## config.mk

```make
export PLATFORM = asap7
export DESIGN_NAME = multi_seq_detector_flat
export DESIGN_NICKNAME = d
export VERILOG_FILES = /design/src/rtl/multi_seq_detector_pkg.sv /design/src/rtl/multi_seq_detector_if.sv /design/src/rtl/multi_seq_detector_slot.sv /design/src/rtl/multi_seq_detector.sv /design/src/flat_wrapper.sv
export SDC_FILE = /design/constraint.sdc
export NUM_CORES = 1
export LEC_CHECK = 0
export ABC_CLOCK_PERIOD_IN_PS = 450
export BUFFER_PORTS_ARGS = -buffer_cell BUFx2_ASAP7_75t_R
export CORE_MARGIN = 3
export CORE_UTILIZATION = 60
export CORNER = BC
export DETAILED_ROUTE_END_ITERATION = 12
export PLACE_DENSITY_LB_ADDON = 0.05
export SLEW_MARGIN = 10
export SYNTH_ARGS = -nofsm -noshare
export SYNTH_HDL_FRONTEND = slang
export SYNTH_SLANG_ARGS = --single-unit
```

## constraint.sdc

```tcl
# times in ps, capacitances in fF
create_clock -name clk -period 450 [get_ports clk]
set_input_delay 90 -clock clk [delete_from_list [all_inputs] [get_ports clk]]
set_output_delay 90 -clock clk [all_outputs]
set_load 10 [all_outputs]
```

## src/rtl/multi_seq_detector_pkg.sv

```systemverilog
`default_nettype none
// ============================================================================
// Module      : multi_seq_detector_pkg
// Description : Shared types and helpers for the multi-pattern serial
//               sequence detector: derived width helpers, the length-to-mask
//               function and the per-slot configuration record.
// Revision    : 1.0 - initial release
// ============================================================================
package multi_seq_detector_pkg;

    // Widest pattern / length field any instance can be built with. The
    // config record is sized to these so one type serves every parameter set.
    localparam int C_MAX_PAT_W = 32;
    localparam int C_MAX_LEN_W = 6;

    function automatic int calc_len_w(input int max_len);
        return $clog2(max_len + 1);
    endfunction

    function automatic int calc_idx_w(input int n_pat);
        return (n_pat > 1) ? $clog2(n_pat) : 1;
    endfunction

    // Low `len` bits set; len >= 32 yields all ones.
    function automatic logic [C_MAX_PAT_W-1:0] len_mask(input logic [C_MAX_LEN_W-1:0] len);
        if (len >= C_MAX_LEN_W'(C_MAX_PAT_W)) begin
            return '1;
        end
        return (C_MAX_PAT_W'(1) << len) - C_MAX_PAT_W'(1);
    endfunction

    typedef struct packed {
        logic [C_MAX_PAT_W-1:0] pat;
        logic [C_MAX_LEN_W-1:0] len;
        logic                   ovl;
    } slot_cfg_t;

endpackage : multi_seq_detector_pkg
`default_nettype wire

```

## src/rtl/multi_seq_detector_if.sv

```systemverilog
`default_nettype none
// ============================================================================
// Module      : multi_seq_detector_if
// Description : Stream, configuration and result bundle of the detector.
//               master : drives stream/config, observes results
//               slave  : the detector itself
//   x_valid/x            serial stream bit and its qualifier
//   cfg_we/idx/pat/len/ovl  slot configuration write
//   cnt_clr              clear all hit counters
//   match/match_any/match_id/hit_cnt  registered results
// Revision    : 1.0 - initial release
// ============================================================================
interface multi_seq_detector_if
    import multi_seq_detector_pkg::*;
#(
    parameter int N_PAT   = 4,
    parameter int MAX_LEN = 8,
    parameter int CNT_W   = 8
);
    localparam int LEN_W = calc_len_w(MAX_LEN);
    localparam int IDX_W = calc_idx_w(N_PAT);

    logic                   x_valid;
    logic                   x;
    logic                   cfg_we;
    logic [IDX_W-1:0]       cfg_idx;
    logic [MAX_LEN-1:0]     cfg_pat;
    logic [LEN_W-1:0]       cfg_len;
    logic                   cfg_ovl;
    logic                   cnt_clr;
    logic [N_PAT-1:0]       match;
    logic                   match_any;
    logic [IDX_W-1:0]       match_id;
    logic [N_PAT*CNT_W-1:0] hit_cnt;

    modport master (
        output x_valid, x, cfg_we, cfg_idx, cfg_pat, cfg_len, cfg_ovl, cnt_clr,
        input  match, match_any, match_id, hit_cnt
    );

    modport slave (
        input  x_valid, x, cfg_we, cfg_idx, cfg_pat, cfg_len, cfg_ovl, cnt_clr,
        output match, match_any, match_id, hit_cnt
    );

endinterface : multi_seq_detector_if
`default_nettype wire

```

## src/rtl/multi_seq_detector_slot.sv

```systemverilog
`default_nettype none
// ============================================================================
// Module      : seq_pat_slot
// Description : One pattern slot. Holds its configuration, a fill counter of
//               stream bits accepted since the last restart, and a saturating
//               hit counter. Produces a combinational hit for the top to
//               register.
//   i_x_valid   stream bit present this cycle
//   i_hist_nx   history including this cycle's bit (bit 0 = newest)
//   i_cfg_load  load i_cfg into this slot (restarts fill, clears counter)
//   i_cnt_clr   clear hit counter
//   o_hit       pattern completes on this cycle's bit
//   o_hit_cnt   saturating hit count
// Revision    : 1.0 - initial release
// ============================================================================
module seq_pat_slot
    import multi_seq_detector_pkg::*;
#(
    parameter int MAX_LEN = 8,
    parameter int CNT_W   = 8
) (
    input  wire logic               clk,
    input  wire logic               reset,
    input  wire logic               i_x_valid,
    input  wire logic [MAX_LEN-1:0] i_hist_nx,
    input  wire logic               i_cfg_load,
    input  wire slot_cfg_t          i_cfg,
    input  wire logic               i_cnt_clr,
    output logic                    o_hit,
    output logic [CNT_W-1:0]        o_hit_cnt
);

    localparam logic [CNT_W-1:0] C_CNT_MAX = '1;

    slot_cfg_t              r_cfg_q, w_cfg_d;
    logic [C_MAX_LEN_W-1:0] r_fill_q, w_fill_d, w_fill_nx;
    logic [CNT_W-1:0]       r_cnt_q, w_cnt_d;
    logic [C_MAX_PAT_W-1:0] w_hist_ext, w_diff;

    always_comb begin
        // Compare at full record width; the mask clears everything above len,
        // and len never exceeds MAX_LEN, so the zero-extended history is exact.
        w_hist_ext = C_MAX_PAT_W'(i_hist_nx);
        w_diff     = (w_hist_ext ^ r_cfg_q.pat) & len_mask(r_cfg_q.len);
        w_fill_nx  = (r_fill_q < r_cfg_q.len) ? r_fill_q + 1'b1 : r_cfg_q.len;

        // A slot being rewritten this cycle starts over and cannot hit.
        o_hit = i_x_valid && !i_cfg_load && (r_cfg_q.len != '0) &&
                (w_fill_nx == r_cfg_q.len) && (w_diff == '0);

        w_cfg_d  = r_cfg_q;
        w_fill_d = r_fill_q;
        w_cnt_d  = r_cnt_q;

        if (i_cfg_load) begin
            w_cfg_d  = i_cfg;
            w_fill_d = '0;
            w_cnt_d  = '0;
        end else begin
            if (i_x_valid) begin
                // Non-overlapping mode discards every bit consumed by the hit.
                w_fill_d = (o_hit && !r_cfg_q.ovl) ? '0 : w_fill_nx;
            end
            if (i_cnt_clr) begin
                w_cnt_d = '0;
            end else if (o_hit && (r_cnt_q != C_CNT_MAX)) begin
                w_cnt_d = r_cnt_q + 1'b1;
            end
        end
    end

    always_ff @(posedge clk) begin
        if (reset) begin
            r_cfg_q  <= '0;
            r_fill_q <= '0;
            r_cnt_q  <= '0;
        end else begin
            r_cfg_q  <= w_cfg_d;
            r_fill_q <= w_fill_d;
            r_cnt_q  <= w_cnt_d;
        end
    end

    assign o_hit_cnt = r_cnt_q;

endmodule : seq_pat_slot
`default_nettype wire

```

## src/rtl/multi_seq_detector.sv

```systemverilog
`default_nettype none
// ============================================================================
// Module      : multi_seq_detector
// Description : Serial bit-stream detector with N_PAT run-time programmable
//               patterns (up to MAX_LEN bits each, per-slot overlap mode and
//               saturating hit counter). All results are registered.
//   clk, reset  clock and synchronous active-high reset
//   bus         multi_seq_detector_if.slave (stream, config, results)
// Revision    : 1.0 - initial release
// ============================================================================
module multi_seq_detector
    import multi_seq_detector_pkg::*;
#(
    parameter int N_PAT   = 4,
    parameter int MAX_LEN = 8,
    parameter int CNT_W   = 8
) (
    input  wire logic             clk,
    input  wire logic             reset,
    multi_seq_detector_if.slave   bus
);

    localparam int LEN_W = calc_len_w(MAX_LEN);
    localparam int IDX_W = calc_idx_w(N_PAT);

    // Only MAX_LEN-1 past bits are stored: together with the incoming bit
    // they form the full MAX_LEN-bit window the slots compare against.
    logic [MAX_LEN-2:0] r_hist_q;
    logic [MAX_LEN-1:0] w_hist_d;

    logic               w_cfg_ok;
    slot_cfg_t          w_cfg_new;
    logic [N_PAT-1:0]   w_load;
    logic [N_PAT-1:0]   w_match_d, r_match_q;
    logic               r_match_any_q;
    logic [IDX_W-1:0]   w_match_id_d, r_match_id_q;
    logic [CNT_W-1:0]   w_cnt [N_PAT];

    always_comb begin
        w_hist_d = bus.x_valid ? {r_hist_q, bus.x} : {1'b0, r_hist_q};

        w_cfg_ok = bus.cfg_we && (int'(bus.cfg_idx) < N_PAT) &&
                   (int'(bus.cfg_len) <= MAX_LEN);

        w_cfg_new     = '0;
        w_cfg_new.pat = C_MAX_PAT_W'(bus.cfg_pat);
        w_cfg_new.len = C_MAX_LEN_W'(bus.cfg_len);
        w_cfg_new.ovl = bus.cfg_ovl;

        w_load = '0;
        for (int i = 0; i < N_PAT; i++) begin
            if (w_cfg_ok && (int'(bus.cfg_idx) == i)) begin
                w_load[i] = 1'b1;
            end
        end

        // Scan downward so the lowest-index hit is the last to write.
        w_match_id_d = '0;
        for (int i = N_PAT - 1; i >= 0; i--) begin
            if (w_match_d[i]) begin
                w_match_id_d = IDX_W'(i);
            end
        end
    end

    generate
        for (genvar i = 0; i < N_PAT; i++) begin : g_slot
            seq_pat_slot #(
                .MAX_LEN (MAX_LEN),
                .CNT_W   (CNT_W)
            ) u_slot (
                .clk        (clk),
                .reset      (reset),
                .i_x_valid  (bus.x_valid),
                .i_hist_nx  (w_hist_d),
                .i_cfg_load (w_load[i]),
                .i_cfg      (w_cfg_new),
                .i_cnt_clr  (bus.cnt_clr),
                .o_hit      (w_match_d[i]),
                .o_hit_cnt  (w_cnt[i])
            );
            assign bus.hit_cnt[i*CNT_W +: CNT_W] = w_cnt[i];
        end
    endgenerate

    always_ff @(posedge clk) begin
        if (reset) begin
            r_hist_q      <= '0;
            r_match_q     <= '0;
            r_match_any_q <= 1'b0;
            r_match_id_q  <= '0;
        end else begin
            r_hist_q      <= w_hist_d[MAX_LEN-2:0];
            r_match_q     <= w_match_d;
            r_match_any_q <= |w_match_d;
            r_match_id_q  <= w_match_id_d;
        end
    end

    assign bus.match     = r_match_q;
    assign bus.match_any = r_match_any_q;
    assign bus.match_id  = r_match_id_q;

endmodule : multi_seq_detector
`default_nettype wire
```

## src/flat_wrapper.sv

```systemverilog
// flat-port wrapper written by rule: the top's interface ports become plain ports
module multi_seq_detector_flat import multi_seq_detector_pkg::*;
#(
    parameter int N_PAT   = 4,
    parameter int MAX_LEN = 8,
    parameter int CNT_W   = 8
)
  (clk, reset, bus_x_valid, bus_x, bus_cfg_we, bus_cfg_idx, bus_cfg_pat, bus_cfg_len, bus_cfg_ovl, bus_cnt_clr, bus_match, bus_match_any, bus_match_id, bus_hit_cnt);
  multi_seq_detector_if #(.N_PAT(N_PAT), .MAX_LEN(MAX_LEN), .CNT_W(CNT_W)) bus_i ();
  input  wire logic clk;
  input  wire logic reset;
  input wire logic [$bits(bus_i.x_valid)-1:0] bus_x_valid;
  input wire logic [$bits(bus_i.x)-1:0] bus_x;
  input wire logic [$bits(bus_i.cfg_we)-1:0] bus_cfg_we;
  input wire logic [$bits(bus_i.cfg_idx)-1:0] bus_cfg_idx;
  input wire logic [$bits(bus_i.cfg_pat)-1:0] bus_cfg_pat;
  input wire logic [$bits(bus_i.cfg_len)-1:0] bus_cfg_len;
  input wire logic [$bits(bus_i.cfg_ovl)-1:0] bus_cfg_ovl;
  input wire logic [$bits(bus_i.cnt_clr)-1:0] bus_cnt_clr;
  output wire logic [$bits(bus_i.match)-1:0] bus_match;
  output wire logic [$bits(bus_i.match_any)-1:0] bus_match_any;
  output wire logic [$bits(bus_i.match_id)-1:0] bus_match_id;
  output wire logic [$bits(bus_i.hit_cnt)-1:0] bus_hit_cnt;
  assign bus_i.x_valid = bus_x_valid;
  assign bus_i.x = bus_x;
  assign bus_i.cfg_we = bus_cfg_we;
  assign bus_i.cfg_idx = bus_cfg_idx;
  assign bus_i.cfg_pat = bus_cfg_pat;
  assign bus_i.cfg_len = bus_cfg_len;
  assign bus_i.cfg_ovl = bus_cfg_ovl;
  assign bus_i.cnt_clr = bus_cnt_clr;
  assign bus_match = bus_i.match;
  assign bus_match_any = bus_i.match_any;
  assign bus_match_id = bus_i.match_id;
  assign bus_hit_cnt = bus_i.hit_cnt;
  multi_seq_detector #(.N_PAT(N_PAT), .MAX_LEN(MAX_LEN), .CNT_W(CNT_W)) u_core (.clk(clk), .reset(reset), .bus(bus_i));
endmodule
```

==> results of run 1 <==
[cells by family (layout without fill, tap and decap cells)]
| kind of cell | after synthesis | after routing | share of synthesized area [%] |
|---|---|---|---|
| AND/OR/NAND/NOR | 255 | 255 | 24.5 |
| adder cells (fa/ha/maj) | 3 | 3 | 0.410 |
| flip-flops | 114 | 114 | 34.6 |
| AO/OA/AOI/OAI | 194 | 194 | 23.5 |
| buffers and inverters | 140 | 185 | 8.78 |
| XOR/XNOR | 49 | 49 | 8.23 |
[cell usage in the layout (no fill, tap or decap), drive strengths merged, types with 25 or more instances in the layout]
cell and count:
AND2 35, AND3 36, AO21 31, BUF 95, DFFHQN 114, INV 90
NAND2 74, NOR2 25, OA211 80, OR3 34, XNOR2 35
[per-layer routing]
layer  track usage (%)  routed length (microns)  vias to the layer above
M1                   -                        -                     2687
M2                16.7                      830                     3713
M3                12.2                      886                      426
M4                2.86                      237                       29
M5                1.48                       31                        0
M6                   0                        0                        0
M7                   0                        0                        -
[critical path, cell delays in order]
cell     delay [ps]
BUFx2            23
BUFx3            27
AND2x2           20
AO21x1           28
XOR2x2           23
AO221x1          22
AO221x1          23
OR2x2            39
OR5x1            41
OAI21x1           7
[state kept, by name (all words and copies together), names as in the netlist]
name,flops
u_core.g_slot.u_slot.r_fill_q,16
u_core.r_hist_q,7
u_core.bus.match_any,1
u_core.g_slot.u_slot.o_hit_cnt,32
u_core.bus.match_id,2
u_core.g_slot.u_slot.r_cfg_q,52
u_core.bus.match,4
[through the flow]
| step | power [mW] | worst slack [ps] |
|---|---|---|
| after floorplan | 0.560 | 155 |
| final | 1.06 | 143 |
| after global routing | 1.09 | 142 |
| after CTS | 1.07 | 149 |
| after global placement | 0.573 | 90.0 |
| after detailed placement | 0.574 | 84.3 |
[final timing paths]
| check | cells after the start | slack (ps) | from | to |
|---|---|---|---|---|
| max reg2reg | 8 | 157 | u_core.g_slot[0].u_slot.r_cfg_q[1] | u_core.g_slot[0].u_slot.o_hit_cnt[1] |
| min | 1 | 40 | u_core.g_slot[3].u_slot.o_hit_cnt[7] | u_core.g_slot[3].u_slot.o_hit_cnt[7] |
| min reg2reg | 1 | 40 | u_core.g_slot[3].u_slot.o_hit_cnt[7] | u_core.g_slot[3].u_slot.o_hit_cnt[7] |
| max | 10 | 143 | bus_x_valid | u_core.g_slot[0].u_slot.o_hit_cnt[1] |
[final cells by class]
class	count	area [sq um]
Inverter	90	3.99
Timing Repair Buffer	66	4.91
Multi-Input combinational cell	501	54.3
Fill cell	749	48.1
Sequential cell	114	33.2
Tap cell	90	2.62
Clock buffer	29	5.63
[power groups by stage]
stage,Clock [mW],Sequential (mW),Combinational [mW]
after global routing,0.515,0.419,0.152
after floorplan,0,0.422,0.139
after detailed placement,0,0.429,0.145
final,0.499,0.419,0.146
after CTS,0.502,0.419,0.146
after global placement,0,0.429,0.144
==> flow_summary_export.csv, run 1 <==
group,metric,value,unit
clocking,clk_pin_slew,10,ps
power,swShare,23.1,%
floorplan,rows,45,
setup_path,cp_max_fo,19,
floorplan,die_area,348,sq um
power,leakagePower,70.2,nW
sta,relSlewSlack,52.6,%
logic_synthesis,synth_most_common_cell,"DFFHQNx1",
layout,nets,811,
floorplan,boundaryPins,60,
setup_path,crit_path_end_kind,"register",
power,peakVddDrop,2.96,mV
global_route,grt_first_pass_wirelength,3.09,mm
sta,period_share,68.3,%
routing,ant_nets,0,
layout,drive_gt1_share,39.6,%
sta,skew,3.27,ps
routing,dr.pass1.iters,4,
sta,tightest_slew,152,ps
logic_synthesis,syn_area,96.0,sq um
power,seq_power_share,39.4,%
logic_synthesis,synth_seq_area_share,34.6,%
logic_synthesis,ys_warn_count,1,
floorplan,core_region_area,153,sq um
sta,drv_slew,0,
layout,finalNonFillerCells,890,
power,pwr-share-clk,46.9,%
placement,dp_hpwl,1.50,mm
logic_synthesis,netlist_top_cells_count,"114 x DFFHQNx1, 88 x INVx1, 80 x OA211x2",
setup_path,start_kind,"primary input",
routing,drt_iter0_drc,199,
setup_path,cp.arrival,353,ps
floorplan,die_y,18.6,microns
status,status,"complete, no violations",
clocking,holdBufCountCts,0,
global_route,grt_max_degree,39,
sta,fmax,3250,MHz
placement,placed_cell_area,99.1,sq um
clocking,postCtsSetupBuffers,0,
logic_synthesis,synth_top_area_cell,"DFFHQNx1",
power,internal_power,0.819,mW
run,max_cap_violations,0,
logic_synthesis,synth_top_area_share,34.6,%
clocking,cts.repair.resized,0,
global_route,grt_pass1_vias,6097,
layout,postLayoutCellArea,105,sq um
placement,post-place-cells,861,
sta,finalSetupTns,0,ps
logic_synthesis,synthCells,755,
floorplan,die_width,18.6,microns
routing,via_per_inst,7.70,
clocking,cts_max_path_buffers,2,
sta,hold_viol,0,
logic_synthesis,syn_nets,776,
clocking,clk_latency,61,ps
layout,diodes,0,
sta,finalCriticalPeriod,307,ps
clocking,cts_root_buffer,"BUFx4",
clocking,cts.sinks,114,
logic_synthesis,ys_top_cells_by_area,"DFFHQNx1 35%, OA211x2 9.7%, NAND2x1 6.7%, XNOR2x2 5.3%, INVx1 4.0%",
placement,gp_congestion,0.559,
power,p_per_area,10200,nW/um^2
global_route,grtUsageTotal,6.80,%
clocking,cts_tree,"done",
routing,wire_per_inst,2.23,microns
clocking,cts.htree.levels,4,
logic_synthesis,yosysUniqueCellTypes,49,
layout,final_core_util,68.5,%
logic_synthesis,async_flop_share,0,%
min_path,hold_path_class,"reg -> reg",
placement,port_buffers,59,
sta,rsz0062_at_grt,"false",
setup_path,critPathRequiredTime,495,ps
power,netSwitchingPower,0.246,mW
logic_synthesis,synthFlopType,"DFFHQNx1",
layout,area_growth,9.10,%
routing,drt_wl_total,1.99,mm
clocking,numCtsBuffers,17,
sta,setup_viol,0,
logic_synthesis,synth_seq_cells,114,
setup_path,critPathKind,"in -> reg",
global_route,gr-total-overflow,0,
power,p_comb_share,13.7,%
routing,drc,0,
sta,whs,39.6,ps
logic_synthesis,syn_avg_cell_area,0.127,sq um
routing,via_count,6855,
floorplan,start_util,62.8,%
Power figures use the tool's default switching activity.
==> inputs of run 2 (changes only) <==
--- a/config.mk
+++ b/config.mk
@@ -5,10 +5,10 @@
 export SDC_FILE = /design/constraint.sdc
 export NUM_CORES = 1
 export LEC_CHECK = 0
-export ABC_CLOCK_PERIOD_IN_PS = 450
+export ABC_CLOCK_PERIOD_IN_PS = 275
 export BUFFER_PORTS_ARGS = -buffer_cell BUFx2_ASAP7_75t_R
 export CORE_MARGIN = 3
-export CORE_UTILIZATION = 60
+export CORE_UTILIZATION = 55
 export CORNER = BC
 export DETAILED_ROUTE_END_ITERATION = 12
 export PLACE_DENSITY_LB_ADDON = 0.05
==> constraint.sdc (replaced) <==
# times in ps, capacitances in fF
create_clock -name clk -period 275 [get_ports clk]
set_input_delay 55 -clock clk [delete_from_list [all_inputs] [get_ports clk]]
set_output_delay 55 -clock clk [all_outputs]
set_load 10 [all_outputs]
==> run 2 against run 1 <==
Largest cell class unchanged. Clock power is 91% higher. Sequential cell count is the same. Critical endpoint is now u_core.g_slot[2].u_slot.o_hit_cnt[7]. Utilization down 4.4 points. Count of clock-buffer cells in the layout rose by 2.
==> flow_summary_export.csv, run 2 (same netlist as run 1, synthesis figures left out) <==
group,metric,value,unit
status,status,"complete, no violations",
run,max_cap_violations,0,
clocking,cts.repair.resized,0,
clocking,cts.htree.levels,4,
setup_path,path_cells,"OA211x2 > AO221x1 > AO21x1 > NAND2x1 > NAND3x1 > BUFx6f > OR3x1 > BUFx3 > AOI21x1",
global_route,gr-total-overflow,0,
global_route,grt_first_pass_wirelength,3.21,mm
setup_path,cp.arrival,306,ps
layout,layout_commonest_cell,"DFFHQNx1",
clocking,cts.sinks,114,
sta,relSlewSlack,72.3,%
min_path,hold_path_class,"in -> reg",
layout,area_growth,14.1,%
routing,dr.pass1.iters,4,
power,p_comb_share,13.7,%
setup_path,crit_path_end_kind,"register",
layout,postLayoutCellArea,110,sq um
global_route,grt_pass1_vias,6273,
placement,dp_hpwl,1.58,mm
clocking,cts_max_path_buffers,2,
setup_path,reg2regPathDepth,9,
sta,period_share,93.2,%
floorplan,die_y,19.2,microns
routing,drt_iter0_drc,220,
setup_path,r2r-start,"u_core.g_slot[2].u_slot.r_fill_q[0]",
sta,hold_viol,0,
power,p_per_area,17300,nW/um^2
sta,skew,5.23,ps
layout,multi_input_area,54.3,sq um
placement,port_buffers,59,
global_route,grtUsageTotal,6.70,%
power,peakVddDrop,5.46,mV
layout,fill_cells,909,
clocking,cts_root_buffer,"BUFx4",
setup_path,start_kind,"register",
power,internal_power,1.47,mW
layout,largest_reg_flops,52,
sta,finalCriticalPeriod,256,ps
sta,drv_slew,0,
clocking,cts_tree,"done",
clocking,numCtsBuffers,17,
floorplan,die_area,369,sq um
layout,layout_common_cells,"114 x DFFHQNx1, 88 x INVx1, 80 x OA211x2",
setup_path,r2r-end,"u_core.g_slot[2].u_slot.o_hit_cnt[7]",
clocking,clk_pin_slew,11,ps
clocking,postCtsSetupBuffers,0,
setup_path,endpoint,"u_core.g_slot[2].u_slot.o_hit_cnt[7]",
layout,nets,849,
setup_path,regToRegSetupSlack,19,ps
routing,via_per_inst,7.53,
layout,top_register,"u_core.g_slot.u_slot.r_cfg_q",
placement,placed_cell_area,103,sq um
power,seq_power_share,35.9,%
sta,tightest_slew,88.8,ps
power,netSwitchingPower,0.425,mW
power,swShare,22.4,%
setup_path,critPathKind,"reg -> reg",
floorplan,start_util,56.2,%
power,pwr-share-clk,50.4,%
floorplan,core_region_area,171,sq um
floorplan,die_width,19.2,microns
routing,wire_per_inst,2.20,microns
setup_path,cp_max_fo,8,
floorplan,boundaryPins,60,
sta,rsz0062_at_grt,"false",
sta,whs,15.2,ps
setup_path,critical-path-slowest-cell,"DFFHQNx1",
setup_path,critPathRequiredTime,325,ps
layout,drive_gt1_share,42.6,%
routing,drc,0,
layout,diodes,0,
sta,setup_viol,0,
routing,ant_nets,0,
layout,area.sequential,33.2,sq um
floorplan,rows,48,
power,leakagePower,76.0,nW
sta,fmax,3900,MHz
routing,via_count,7052,
clocking,clk_latency,63,ps
global_route,grt_max_degree,30,
clocking,holdBufCountCts,0,
placement,gp_congestion,0.582,
setup_path,setup.worst_path.start,"u_core.g_slot[2].u_slot.r_fill_q[0]",
setup_path,cpPeakStageDelay,56,ps
routing,drt_wl_total,2.06,mm
run 2: cell types whose count changed in the layout (fill, tap and decap cells not counted), sizes merged:
cell | previous run | this run
BUF | 95 | 135
INV | 90 | 91
run 2: power by group through the flow:
stage / combinational, mW / sequential, mW / clock [mW]
after global placement: 0.257 / 0.698 / 0
after detailed placement: 0.259 / 0.698 / 0
final: 0.260 / 0.680 / 0.954
after floorplan: 0.227 / 0.690 / 0
after global routing: 0.270 / 0.681 / 0.983
after CTS: 0.259 / 0.680 / 0.960
run 2: area by class of cell:
type	count	share of cell area, %
clock inverter	1	0.0666
timing repair buffer	104	7.68
clock buffer	31	6.08
inverter	90	3.65
tap	96	2.56
sequential	114	30.4
multi-input combinational	501	49.6
run 2: how the worst min path moves through the flow:
stage / slack [ps] / cells past startpoint / end / startpoint
finish: 15 / 3 / u_core.g_slot[0].u_slot.o_hit_cnt[7] / bus_cnt_clr
global route: 12 / 3 / u_core.g_slot[0].u_slot.o_hit_cnt[7] / bus_cnt_clr
floorplan: 37 / 1 / u_core.g_slot[3].u_slot.o_hit_cnt[7] / u_core.g_slot[3].u_slot.o_hit_cnt[7]
detailed placement: 39 / 1 / u_core.g_slot[3].u_slot.o_hit_cnt[7] / u_core.g_slot[3].u_slot.o_hit_cnt[7]
global placement: 38 / 1 / u_core.g_slot[3].u_slot.o_hit_cnt[7] / u_core.g_slot[3].u_slot.o_hit_cnt[7]
CTS: 13 / 3 / u_core.g_slot[0].u_slot.o_hit_cnt[7] / bus_cnt_clr
run 2: stage by stage:
stage / total power [mW] / util [%] / std cells / TNS, ps / setup WS (ps)
after floorplan: 0.917 / - / 755 / 0 / 10.2
after global placement: 0.954 / 60.2 / 905 / -43.8 / -5.14
after detailed placement: 0.956 / 60.2 / 905 / -127 / -8.84
after CTS: 1.90 / 64.1 / 937 / 0 / 18.2
after global routing: 1.93 / 64.1 / 937 / 0 / 11.0
final: 1.89 / 64.1 / 937 / 0 / 18.6
run 2: worst max-delay path, delay by kind of cell, from the launching register on:
| family | cells | cell delay (ps) |
|---|---|---|
| compound gates | 4 | 98 |
| buf+inv | 2 | 33 |
| simple gates | 3 | 56 |
| flops | 1 | 56 |
run 2: layer usage:
layer | vias to the layer above | wire (microns) | GRT usage, %
M7 | - | 0 | 0
M6 | 0 | 0 | 0
M5 | 0 | 34 | 1.53
M4 | 38 | 190 | 2.18
M3 | 372 | 939 | 12.1
M2 | 3877 | 898 | 16.7
M1 | 2765 | - | -
==> inputs of run 3 (changes only) <==
--- a/config.mk
+++ b/config.mk
@@ -12,6 +12,7 @@
 export CORNER = BC
 export DETAILED_ROUTE_END_ITERATION = 12
 export PLACE_DENSITY_LB_ADDON = 0.05
+export SETUP_SLACK_MARGIN = 20.0
 export SLEW_MARGIN = 10
 export SYNTH_ARGS = -nofsm -noshare
 export SYNTH_HDL_FRONTEND = slang
==> run 3 against run 2 <==
Die area did not move. Clock power grew 6%. Utilization increased by 1.2 points. First-iteration DRC count shrank 35%. Total power grew 3.4%. Via count grew 0.26%. Critical path depth up 1. Global-route usage hardly changed. Cell count up 1.1%. Routed wire length rose by 1.1%.
==> flow_summary_export.csv, run 3 (same netlist as run 1, synthesis figures left out) <==
group,metric,value,unit
status,status,"complete, no violations",
sta,period_share,90.9,%
floorplan,core_region_area,171,sq um
sta,finalSetupTns,0,ps
floorplan,start_util,56.2,%
clocking,cts_max_path_buffers,2,
power,netSwitchingPower,0.446,mW
routing,wire_per_inst,2.20,microns
layout,area_growth,16.2,%
setup_path,crit_path_end_kind,"register",
floorplan,boundaryPins,60,
global_route,grt_pass1_vias,6346,
sta,tightest_slew,87.1,ps
setup_path,cp_max_fo,8,
sta,drv_slew,0,
layout,nets,859,
layout,diodes,0,
power,p_comb_share,13.8,%
setup_path,cp.arrival,300,ps
layout,top_register,"u_core.g_slot.u_slot.r_cfg_q",
placement,placed_cell_area,104,sq um
power,peakVddDrop,5.38,mV
setup_path,regToRegSetupSlack,25,ps
floorplan,die_area,369,sq um
power,seq_power_share,34.7,%
routing,ant_nets,0,
clocking,cts_root_buffer,"BUFx4",
global_route,grt_max_degree,38,
sta,skew,4.17,ps
layout,postLayoutCellArea,112,sq um
setup_path,critPathRequiredTime,325,ps
placement,gp_congestion,0.563,
power,pwr-share-clk,51.6,%
power,p_per_area,17600,nW/um^2
global_route,gr-total-overflow,0,
clocking,cts.sinks,114,
clocking,numCtsBuffers,17,
sta,finalCriticalPeriod,250,ps
global_route,grtUsageTotal,6.71,%
placement,port_buffers,59,
sta,setup_viol,0,
run,max_cap_violations,0,
power,leakagePower,78.5,nW
setup_path,critPathKind,"reg -> reg",
routing,drc,0,
sta,whs,13.7,ps
clocking,holdBufCountCts,0,
power,power,1.96,mW
min_path,hold_path_class,"in -> reg",
layout,layout_common_cells,"109 x DFFHQNx1, 88 x INVx1, 80 x OA211x2",
floorplan,die_width,19.2,microns
clocking,clk_latency,62,ps
placement,dp_hpwl,1.58,mm
routing,via_per_inst,7.47,
global_route,grt_first_pass_wirelength,3.22,mm
clocking,cts.htree.levels,4,
routing,drt_wl_total,2.09,mm
sta,relSlewSlack,72.8,%
sta,rsz0062_at_grt,"true",
setup_path,start_kind,"register",
floorplan,die_y,19.2,microns
layout,largest_reg_flops,52,
floorplan,rows,48,
clocking,clk_pin_slew,11,ps
clocking,cts_tree,"done",
layout,drive_gt1_share,44.3,%
sta,hold_viol,0,
sta,fmax,4000,MHz
layout,layout_commonest_cell,"DFFHQNx1",
layout,final_core_util,65.3,%
routing,drt_iter0_drc,144,
power,swShare,22.8,%
power,internal_power,1.51,mW
routing,via_count,7070,
routing,dr.pass1.iters,4,
-- run 3: cell types whose count changed in the layout (fill, tap and decap cells not counted), moves of 4 or more --
cell | before | now
BUFx6f | 3 | 7
DFFHQNx2 | 0 | 5
BUFx3 | 42 | 48
DFFHQNx1 | 114 | 109
-- run 3: worst paths after layout --
check / startpoint / endpoint / depth (start not counted)
worst max-delay path: u_core.g_slot[2].u_slot.r_fill_q[1] / u_core.g_slot[2].u_slot.o_hit_cnt[7] / 10
worst max register to register: u_core.g_slot[2].u_slot.r_fill_q[1] / u_core.g_slot[2].u_slot.o_hit_cnt[7] / 10
worst min register to register: u_core.g_slot[3].u_slot.o_hit_cnt[7] / u_core.g_slot[3].u_slot.o_hit_cnt[7] / 1
worst min-delay path: bus_cnt_clr / u_core.g_slot[0].u_slot.o_hit_cnt[7] / 3
-- run 3: timing repair --
| action | in CTS | in global routing |
|---|---|---|
| gates resized for setup | 1 | 5 |
| setup endpoints to repair | 2 | 12 |
| hold endpoints to repair | 0 | 0 |
| pin swaps | 0 | 1 |
| setup buffers | 1 | 3 |
-- run 3: routing by layer --
metal | wire (microns) | global-route usage [%] | up-vias
M5 | 27 | 1.32 | 0
M6 | 0 | 0 | 0
M4 | 228 | 2.35 | 36
M3 | 959 | 12.8 | 381
M1 | - | - | 2787
M7 | 0 | 0 | -
M2 | 869 | 16.1 | 3866
-- run 3: final cells by class --
type,instances,area [sq um]
fillers,903,59.2
multi-input cells,501,54.8
flip-flops and latches,114,33.3
repair buffers,114,9.52
clock buffers,28,6.81
inverters,90,3.99
well taps,96,2.80
clock inverters,4,0.350
-- run 3: power groups by stage --
stage,Combinational [mW],Sequential [mW],Clock (mW)
4_1_cts,0.266,0.679,1.02
3_3_place_gp,0.263,0.697,0
3_5_place_dp,0.265,0.697,0
5_1_grt,0.280,0.680,1.04
6_report,0.269,0.679,1.01
2_1_floorplan,0.228,0.690,0
-- run 3: worst max-delay path: stages (launching register included) --
cell	delay, ps
DFFHQNx1	55
OR3x1	30
XNOR2x2	24
NOR2x1	7
OR4x1	27
NAND2x1	15
NAND3x1	16
BUFx6f	19
OR3x1	22
BUFx3	14
AOI21x1	8
-- run 3: through the flow --
stage          instances  setup slack (ps)
4_1_cts              944              21.5
6_report             947              25.0
3_5_place_dp         911             -15.3
5_1_grt              947              17.8
2_1_floorplan        755              15.2
3_3_place_gp         911             -10.7
